File: src/rtl/wb_master_pkg.sv
// Shared Wishbone bus payloads and the initiator state encoding.
package wb_master_pkg;

    localparam int unsigned ADDR_W  = 30;
    localparam int unsigned DATA_W  = 32;
    localparam int unsigned SEL_W   = 4;
    localparam int unsigned CNT_W   = 4;
    localparam int unsigned FLUSH_W = 5;
    localparam int unsigned WEQ_D   = 16;

    typedef struct packed {
        logic              cyc;
        logic              stb;
        logic              we;
        logic [ADDR_W-1:0] addr;
        logic [DATA_W-1:0] data;
        logic [SEL_W-1:0]  sel;
    } m2s_s;

    typedef struct packed {
        logic              ack;
        logic              err;
        logic              stall;
        logic [DATA_W-1:0] data;
    } s2m_s;

    typedef enum logic [1:0] {WBM_IDLE, WBM_BUSY, WBM_ABORT} wbm_state_e;

endpackage

File: src/rtl/wb_watchdog.sv
// Counts consecutive armed cycles without a kick; flags expiry on the TIMEOUT-th such cycle.
module wb_watchdog #(
    parameter int unsigned TIMEOUT = 255
) (
    input  logic clk,
    input  logic rst_n,
    input  logic arm,
    input  logic kick,
    output logic expired
);

    localparam int unsigned TW = $clog2(TIMEOUT + 1);

    logic [TW-1:0] cnt;

    // Expiry is seen in the same cycle the last quiet cycle elapses so an err can coincide.
    assign expired = arm && !kick && (cnt == TW'(TIMEOUT - 1));

    always_ff @(posedge clk or negedge rst_n) begin
        if (!rst_n) begin
            cnt <= '0;
        end else if (!arm || kick || expired) begin
            cnt <= '0;
        end else begin
            cnt <= cnt + TW'(1);
        end
    end

endmodule

File: src/rtl/wb_master.sv
// Pipelined Wishbone initiator: valid/ready request stream in, in-order responses out,
// bus recovery on slave error or watchdog timeout.
module wb_master
    import wb_master_pkg::*;
#(
    parameter int unsigned MAX_OUTSTANDING = 4,
    parameter int unsigned TIMEOUT         = 255
) (
    input  logic              clk,
    input  logic              rst_n,
    input  logic              req_valid,
    output logic              req_ready,
    input  logic [ADDR_W-1:0] req_addr,
    input  logic              req_we,
    input  logic [DATA_W-1:0] req_data,
    input  logic [SEL_W-1:0]  req_sel,
    output logic              rsp_valid,
    output logic [DATA_W-1:0] rsp_data,
    output logic              rsp_err,
    output logic              timeout,
    output m2s_s              m2s,
    input  s2m_s              s2m
);

    wbm_state_e          state_q, state_d;
    logic [CNT_W-1:0]    count_q, count_d;
    logic [FLUSH_W-1:0]  flush_q, flush_d;
    logic [WEQ_D-1:0]    weq_q, weq_d;
    m2s_s                m2s_d;
    logic                rsp_valid_d;
    logic [DATA_W-1:0]   rsp_data_d;
    logic                rsp_err_d;
    logic                timeout_d;

    logic                issue;
    logic                resp_ev;
    logic                accept;
    logic                expired;
    logic [CNT_W-1:0]    widx;

    assign req_ready = (state_q != WBM_ABORT)
                    && (!m2s.stb || !s2m.stall)
                    && ((FLUSH_W'(count_q) + FLUSH_W'(m2s.stb)) < FLUSH_W'(MAX_OUTSTANDING));

    assign accept  = req_valid && req_ready;
    assign issue   = m2s.stb && !s2m.stall;
    assign resp_ev = (state_q == WBM_BUSY) && m2s.cyc && (count_q != '0) && (s2m.ack || s2m.err);
    // Issued transfer lands behind the entries still in flight after this cycle's pop.
    assign widx    = count_q - CNT_W'(resp_ev);

    wb_watchdog #(
        .TIMEOUT (TIMEOUT)
    ) u_watchdog (
        .clk     (clk),
        .rst_n   (rst_n),
        .arm     ((state_q == WBM_BUSY) && (count_q != '0)),
        .kick    (s2m.ack || s2m.err),
        .expired (expired)
    );

    always_ff @(posedge clk or negedge rst_n) begin
        if (!rst_n) begin
            state_q   <= WBM_IDLE;
            count_q   <= '0;
            flush_q   <= '0;
            weq_q     <= '0;
            m2s       <= '0;
            rsp_valid <= 1'b0;
            rsp_data  <= '0;
            rsp_err   <= 1'b0;
            timeout   <= 1'b0;
        end else begin
            state_q   <= state_d;
            count_q   <= count_d;
            flush_q   <= flush_d;
            weq_q     <= weq_d;
            m2s       <= m2s_d;
            rsp_valid <= rsp_valid_d;
            rsp_data  <= rsp_data_d;
            rsp_err   <= rsp_err_d;
            timeout   <= timeout_d;
        end
    end

    always_comb begin
        state_d     = state_q;
        count_d     = count_q;
        flush_d     = flush_q;
        weq_d       = weq_q;
        m2s_d       = m2s;
        rsp_valid_d = 1'b0;
        rsp_data_d  = '0;
        rsp_err_d   = 1'b0;
        timeout_d   = 1'b0;

        case (state_q)
            WBM_IDLE, WBM_BUSY: begin
                if (accept) begin
                    m2s_d.stb  = 1'b1;
                    m2s_d.addr = req_addr;
                    m2s_d.data = req_data;
                    m2s_d.we   = req_we;
                    m2s_d.sel  = req_sel;
                end else if (issue) begin
                    m2s_d.stb = 1'b0;
                end

                count_d   = count_q + CNT_W'(issue) - CNT_W'(resp_ev);
                m2s_d.cyc = m2s_d.stb || (count_d != '0);

                // Write-enable history of in-flight transfers, oldest at bit 0.
                weq_d = resp_ev ? (weq_q >> 1) : weq_q;
                if (issue) begin
                    weq_d[widx] = m2s.we;
                end

                if (resp_ev) begin
                    rsp_valid_d = 1'b1;
                    rsp_err_d   = s2m.err;
                    rsp_data_d  = (!s2m.err && !weq_q[0]) ? s2m.data : '0;
                end

                if ((state_q == WBM_BUSY) && ((resp_ev && s2m.err) || expired)) begin
                    state_d   = WBM_ABORT;
                    flush_d   = FLUSH_W'(count_d) + FLUSH_W'(m2s_d.stb);
                    count_d   = '0;
                    weq_d     = '0;
                    m2s_d     = '0;
                    timeout_d = expired;
                end else if (m2s_d.cyc) begin
                    state_d = WBM_BUSY;
                end else begin
                    state_d = WBM_IDLE;
                end
            end

            WBM_ABORT: begin
                // One error response per abandoned transfer; bus ack/err are ignored here.
                if (flush_q != '0) begin
                    rsp_valid_d = 1'b1;
                    rsp_err_d   = 1'b1;
                    flush_d     = flush_q - FLUSH_W'(1);
                end
                if (flush_q <= FLUSH_W'(1)) begin
                    state_d = WBM_IDLE;
                end
            end

            default: begin
                state_d = WBM_IDLE;
            end
        endcase
    end

endmodule

File: config.mk
export PLATFORM = asap7
export DESIGN_NAME = wb_master
export DESIGN_NICKNAME = d
export VERILOG_FILES = /design/src/rtl/wb_master_pkg.sv /design/src/rtl/wb_watchdog.sv /design/src/rtl/wb_master.sv
export SDC_FILE = /design/constraint.sdc
export NUM_CORES = 1
export LEC_CHECK = 0
export BUFFER_PORTS_ARGS = -buffer_cell BUFx3_ASAP7_75t_R
export CELL_PAD_IN_SITES_DETAIL_PLACEMENT = 2
export CELL_PAD_IN_SITES_GLOBAL_PLACEMENT = 2
export CORE_UTILIZATION = 38
export CORNER = BC
export CTS_CLUSTER_DIAMETER = 25
export DETAILED_ROUTE_END_ITERATION = 6
export PLACE_DENSITY_LB_ADDON = 0.2
export REMOVE_ABC_BUFFERS = 1
export SETUP_SLACK_MARGIN = 2.0
export SLEW_MARGIN = 10
export SYNTH_ARGS = -nofsm -noshare
export SYNTH_HDL_FRONTEND = slang
export SYNTH_SLANG_ARGS = --single-unit
File: constraint.sdc
# times in ps, capacitances in fF
create_clock -name clk -period 869 [get_ports clk]
set_input_delay 217.25 -clock clk [delete_from_list [all_inputs] [get_ports clk]]
set_output_delay 217.25 -clock clk [all_outputs]
set_load 0.5 [all_outputs]
==> impl_metrics.yaml, run 1 <==
logic_synthesis:
  synth_top_cell_area_share: 0.5557
  synth_area_leaders: "DFFASRHQNx1 56%, AO32x1 8.4%, INVx1 5.6%"
  netlist_area_um2: 94.81
  postSynthCellCount: 615
  yosys_warnings: 1
  post-synth-top-area-cell: "DFFASRHQNx1"
  synth.lib_cells_used.distinct: 37
  syn_area_per_cell_um2: 0.1542
  synth.yosys.seq_area_share: 0.5557
  ys_seq_elements: 139
routing:
  firstDrtPassIters: 4
  wire_per_inst_um: 2.397
  post_drt_via_cell_ratio: 6.768
  drt_iter0_markers: 200
  total_via_count_in_the_routed_design: 7242
  finalWirelength_mm: 2.565
  final_antenna_net_count: 0
  drc: 0
global_routing:
  grt_start_max_net_pins: 82
  grtUsageTotal: 0.09739
  via_count_of_the_first_global_routing_pass: 7238
  grt_pass1_wl_mm: 3.957
  grt-ovfl-total: 0
final_layout:
  diodes: 0
  layout.cells.most_common_list: "212 x BUFx3, 139 x DFFASRHQNx1, 139 x TIEHIx1"
  layout_commonest_cell: "BUFx3"
  synthToLayoutAreaGrowth_pct: 31.52
  finalNonFillerCells: 1070
  layout-drive-gt1-share: 0.3564
  final_net_count: 1047
  post-route-cell-area_um2: 124.7
timing:
  final_max_slew_viol_count: 0
  count_of_endpoints_failing_hold_in_the_final_timing_report: 0
  worst-slew-pin-transition_ps: 235.5
  finalSetupViolations: 0
  worst_path_setup_slack_after_routing_ps: 281.8
  final_min_period_over_clock_period: 0.6757
  final.setup.tns_ps: 0
  slew_headroom: 0.2639
  setup_repair_after_global_routing_missed_its_margin: "false"
  finClkSkew_ps: 4.128
  fin_crit_ps: 587.2
  achievable-frequency_mhz: 1703
clocking:
  clock_latency_ps: 62
  ctsRootBufferMaster: "BUFx4"
  number_of_h_tree_levels: 4
  tritoncts_buffers: 17
  postCtsResizedCells: 0
  post_cts.repair.setup_buffers: 0
  clock_tree.buffer_depth: 2
  tritoncts: "built"
  clk_pin_slew_worst_paths_ps: 13
  clock_sinks: 139
  hold_bufs_at_cts: 0
setup_path:
  critical_path_arrival_ps: 370
  reg2reg_to: "flush_q[2]"
  crit_path_end_kind: "primary output"
  regToRegSetupSlack_ps: 322
  rr_worst_depth: 8
  critPathKind: "reg2out"
  timing.critical_path.from: "state_q[1]"
  worst-path-max-fanout: 22
  critical_path.startpoint_type: "flop"
  cp_data_required_time_ps: 652
  reg2reg_from: "state_q[1]"
pwr:
  combinationalPowerShare: 0.500
  overall_power_mw: 1.207
  leakagePower_nw: 57.77
  pwrdens_nw_per_um2: 9680
  p_sw_frac: 0.3852
  netsw_mw: 0.4650
  irDropWorstVdd_mv: 2.476
  p_int_mw: 0.7420
  power.share.clock: 0.196
  power.share.sequential: 0.304
min_path:
  hold_path.startpoint: "weq_q[15]"
  timing.hold.worst_endpoint: "weq_q[15]"
  worst_hold_path.num_cells: 1
  class_of_the_tightest_hold_or_removal_check: "reg2reg"
flow_run:
  drv_cap: 0
floorplanning:
  die_area_um2: 316.7
  coreArea_um2: 246.9
  die_width_um: 17.80
  num_rows: 58
  boundaryPins: 210
  initial_core_util: 0.3840
  chipHeight_um: 17.80
place:
  numPortBuffers: 209
  post-place-ws_ps: 289.2
  dp_cells: 1038
  gp_routability_congestion: 0.5328
  dp_hpwl_mm: 1.832
  postPlaceCellArea_um2: 119.2
status:
  status: "finished clean"
## layer usage
| metal | vias up | routed length (µm) | track usage |
|---|---|---|---|
| M3 | 459 | 1344 | 0.2118 |
| M4 | 154 | 220 | 0.02847 |
| M6 | 0 | 0 | 0 |
| M7 | - | 0 | 0 |
| M2 | 4034 | 872 | 0.2001 |
| M1 | 2595 | - | - |
| M5 | 0 | 128 | 0.03474 |
## sequential cells by signal, indices dropped and copies added (netlist names)
register	cells
count_q	4
flush_q	5
m2s	69
rsp_data	32
rsp_err	1
rsp_valid	1
state_q	2
timeout	1
u_watchdog.cnt	8
weq_q	16
## cells in the mapped netlist, drive strengths merged
master and number:
DFFASRHQN 139, INV 122, AO32 68, AND2 60, BUF 43, NAND2 22, AND3 20, OR3 19
AO21 15, OA21 15, AO221 14, NOR2 12, OAI21 12, OAI22 10, OR2 7, XNOR2 5
AND4 4, NOR3 4, OA211 4, OR4 4, XOR2 4, AND5 2, OR5 2, AO31 1
AOI211 1, AOI21 1, AOI221 1, AOI22 1, FA 1, NAND3 1, TIEHI 1
## worst max-delay path by stage
stage	slack (ps)	end
after floorplan	332	flush_q[2]
after global placement	294	flush_q[2]
after detailed placement	289	flush_q[2]
after CTS	281	req_ready
after global routing	268	req_ready
final	282	req_ready
## layout make-up
class | instances | area, µm²
multi-input combinational | 310 | 33.15
clock buffer | 19 | 3.616
tap | 116 | 3.383
clock inverter | 13 | 1.895
inverter | 122 | 5.336
sequential | 139 | 52.69
fill | 1640 | 122.2
timing repair buffer | 212 | 18.55
tie | 139 | 6.080
## per-stage QoR
stage	util	hold slack (ps)
final	0.5050	38.60
after global routing	0.5050	39.90
after CTS	0.5050	38.45
after detailed placement	0.4827	38.24
after floorplan	-	36.33
after global placement	0.4827	37.67
## power by group through the flow
stage                     sequential (mW)  combinational (mW)  clock, mW
after floorplan                     0.362               0.435          0
after global placement              0.370               0.590          0
after detailed placement            0.372               0.603          0
after CTS                           0.368               0.606      0.239
after global routing                0.372               0.632      0.247
final                               0.367               0.604      0.236
## critical path, stage by stage (launching register included)
cell	delay (ps)
DFFASRHQNx1	118
INVx1	72
NAND2x1	59
AND4x1	37
BUFx3	16
## kinds of logic after synthesis
group / count (synthesis) / synth area share
other: 1 / 0.0004613
adders and majority gates: 1 / 0.002153
AOI/OAI and AO/OA: 143 / 0.1796
buffers and inverters: 165 / 0.09411
xor gates and xnor gates: 9 / 0.01553
DFF: 139 / 0.5557
and+or+nand+nor: 157 / 0.1524
(Power assumes the default switching activity.)
==> run 2: changes to the inputs <==
CORE_UTILIZATION = 32   (was 38)
clock period = 540 ps   (was 869 ps; I/O delays follow)
==> run 2 against run 1 <==
  * Via count barely moved
  * Highest routed layer unchanged
  * Clock skew is 0.20 ps higher
  * Count of clock-buffer cells in the layout is 3 higher
  * Critical endpoint unchanged
  * Critical path type unchanged
==> impl_metrics.yaml, run 2 (same netlist as run 1, synthesis figures left out) <==
clocking:
  clock_sinks: 139
  tritoncts_buffers: 17
  tritoncts: "built"
  postCtsResizedCells: 0
  ctsRootBufferMaster: "BUFx4"
  clock_tree.buffer_depth: 2
  clock_latency_ps: 63
  number_of_h_tree_levels: 4
  hold_bufs_at_cts: 0
  clk_pin_slew_worst_paths_ps: 13
  post_cts.repair.setup_buffers: 0
min_path:
  timing.hold.worst_endpoint: "weq_q[15]"
  worst_hold_path.num_cells: 1
  class_of_the_tightest_hold_or_removal_check: "reg2reg"
  hold_path.startpoint: "weq_q[15]"
pwr:
  pwrdens_nw_per_um2: 15760
  irDropWorstVdd_mv: 4.496
  p_sw_frac: 0.3732
  netsw_mw: 0.7373
  combinationalPowerShare: 0.496
  power.share.sequential: 0.294
  leakagePower_nw: 58.87
  p_int_mw: 1.238
  power.share.clock: 0.210
setup_path:
  critical_path_arrival_ps: 301
  critical_path.startpoint_type: "flop"
  reg2reg_to: "flush_q[3]"
  critical_path.cell_chain: "BUFx3, INVx1, NAND2x1, AND4x1, BUFx3"
  worst-path-max-fanout: 22
  critPathBufInv: 3
  rr_worst_depth: 12
  crit_family: "buffers and inverters"
  cp_data_required_time_ps: 405
  crit_path_end_kind: "primary output"
  timing.critical_path.slowest_stage_cell: "NAND2x1"
  crit_path_frequent_cell: "BUFx3"
  regToRegSetupSlack_ps: 133
  max_stage_delay_ps: 51
  critPathKind: "reg2out"
  reg2reg_from: "state_q[1]"
global_routing:
  via_count_of_the_first_global_routing_pass: 6845
  grt_pass1_wl_mm: 3.751
  grt_start_max_net_pins: 82
  grt-ovfl-total: 0
  grtUsageTotal: 0.08155
final_layout:
  layout-drive-gt1-share: 0.3591
  diodes: 0
  largest_register_ffs: 69
  finalNonFillerCells: 1084
  fillCellCount: 1831
  layout_commonest_cell: "BUFx3"
  max_flop_register: "m2s"
  reg_top3: "m2s x69, rsp_data x32, weq_q x16"
  layout.cells.most_common_list: "214 x BUFx3, 139 x DFFASRHQNx1, 139 x TIEHIx1"
  synthToLayoutAreaGrowth_pct: 32.22
  final_net_count: 1051
timing:
  final_max_slew_viol_count: 0
  finalSetupViolations: 0
  worst_path_setup_slack_after_routing_ps: 104.5
  slew_headroom: 0.2554
  setup_repair_after_global_routing_missed_its_margin: "false"
  final.setup.tns_ps: 0
  worst-slew-pin-transition_ps: 238.3
  final_min_period_over_clock_period: 0.8065
  achievable-frequency_mhz: 2296
  fin_crit_ps: 435.5
  count_of_endpoints_failing_hold_in_the_final_timing_report: 0
  finClkSkew_ps: 4.331
routing:
  final_antenna_net_count: 0
  wire_per_inst_um: 2.283
  finalWirelength_mm: 2.475
  drt_iter0_markers: 186
  firstDrtPassIters: 4
  drc: 0
  total_via_count_in_the_routed_design: 7241
  post_drt_via_cell_ratio: 6.680
status:
  status: "finished clean"
floorplanning:
  die_area_um2: 369.1
  num_rows: 63
  coreArea_um2: 292.1
  die_width_um: 19.21
  chipHeight_um: 19.21
  initial_core_util: 0.3246
  boundaryPins: 210
flow_run:
  drv_cap: 0
place:
  gp_routability_congestion: 0.5365
  dp_cells: 1052
  numPortBuffers: 209
  dp_hpwl_mm: 1.757
  post-place-ws_ps: 120.8
-- run 2: how the worst max path moves through the flow --
stage                      end  startpoint  slack (ps)  depth (start not counted)
CTS                  req_ready  state_q[1]         103                          5
floorplan           flush_q[2]  state_q[1]          61                          8
detailed placement  flush_q[3]     s2m[33]         121                         12
global placement    flush_q[3]     s2m[33]         122                         12
finish               req_ready  state_q[1]         104                          5
global route         req_ready  state_q[1]          93                          5
-- run 2: worst reg2reg max path: stages (launching register included) --
cell and delay [ps]:
DFFASRHQNx1 40, BUFx3 34, INVx1 59, OR5x1 45, BUFx3 27, OR2x2 45, AOI21x1 12, FAx1 18
XNOR2x2 26, XNOR2x2 30, OR4x1 29, XOR2x2 20, OAI21x1 8
-- run 2: through the flow --
stage	hold WS (ps)	utilization	power, mW	area [µm²]
final	38.58	0.4292	1.976	125.4
after global routing	40.87	0.4292	2.054	125.4
after CTS	39.22	0.4292	1.991	125.4
after detailed placement	39.04	0.4107	1.575	120.0
after global placement	37.85	0.4107	1.566	120.0
after floorplan	36.33	-	1.283	97.26
-- run 2: layout make-up --
cell class	count	area (µm²)	share of cell area
tie	139	6.080	0.04850
multi-input combinational	310	33.15	0.2645
clock inverter	10	0.9331	0.007444
inverter	122	5.336	0.04257
clock buffer	22	4.476	0.03571
sequential	139	52.69	0.4203
tap	126	3.674	0.02931
timing repair buffer	216	19.01	0.1517
-- run 2: power groups by stage --
| stage | combinational (mW) | clock (mW) | sequential [mW] |
|---|---|---|---|
| floorplan | 0.701 | 0 | 0.583 |
| global placement | 0.980 | 0 | 0.586 |
| detailed placement | 0.987 | 0 | 0.588 |
| CTS | 0.989 | 0.421 | 0.581 |
| global route | 1.03 | 0.434 | 0.588 |
| finish | 0.981 | 0.415 | 0.580 |
-- run 2: layer usage --
metal | GRT usage | part of all wire | vias up | wire [µm]
M7 | 0 | 0 | - | 0
M6 | 0 | 0 | 0 | 0
M5 | 0.04019 | 0.078 | 0 | 194
M4 | 0.02530 | 0.074 | 160 | 183
M3 | 0.1565 | 0.46 | 376 | 1145
M2 | 0.1811 | 0.38 | 4101 | 952
M1 | - | - | 2604 | -
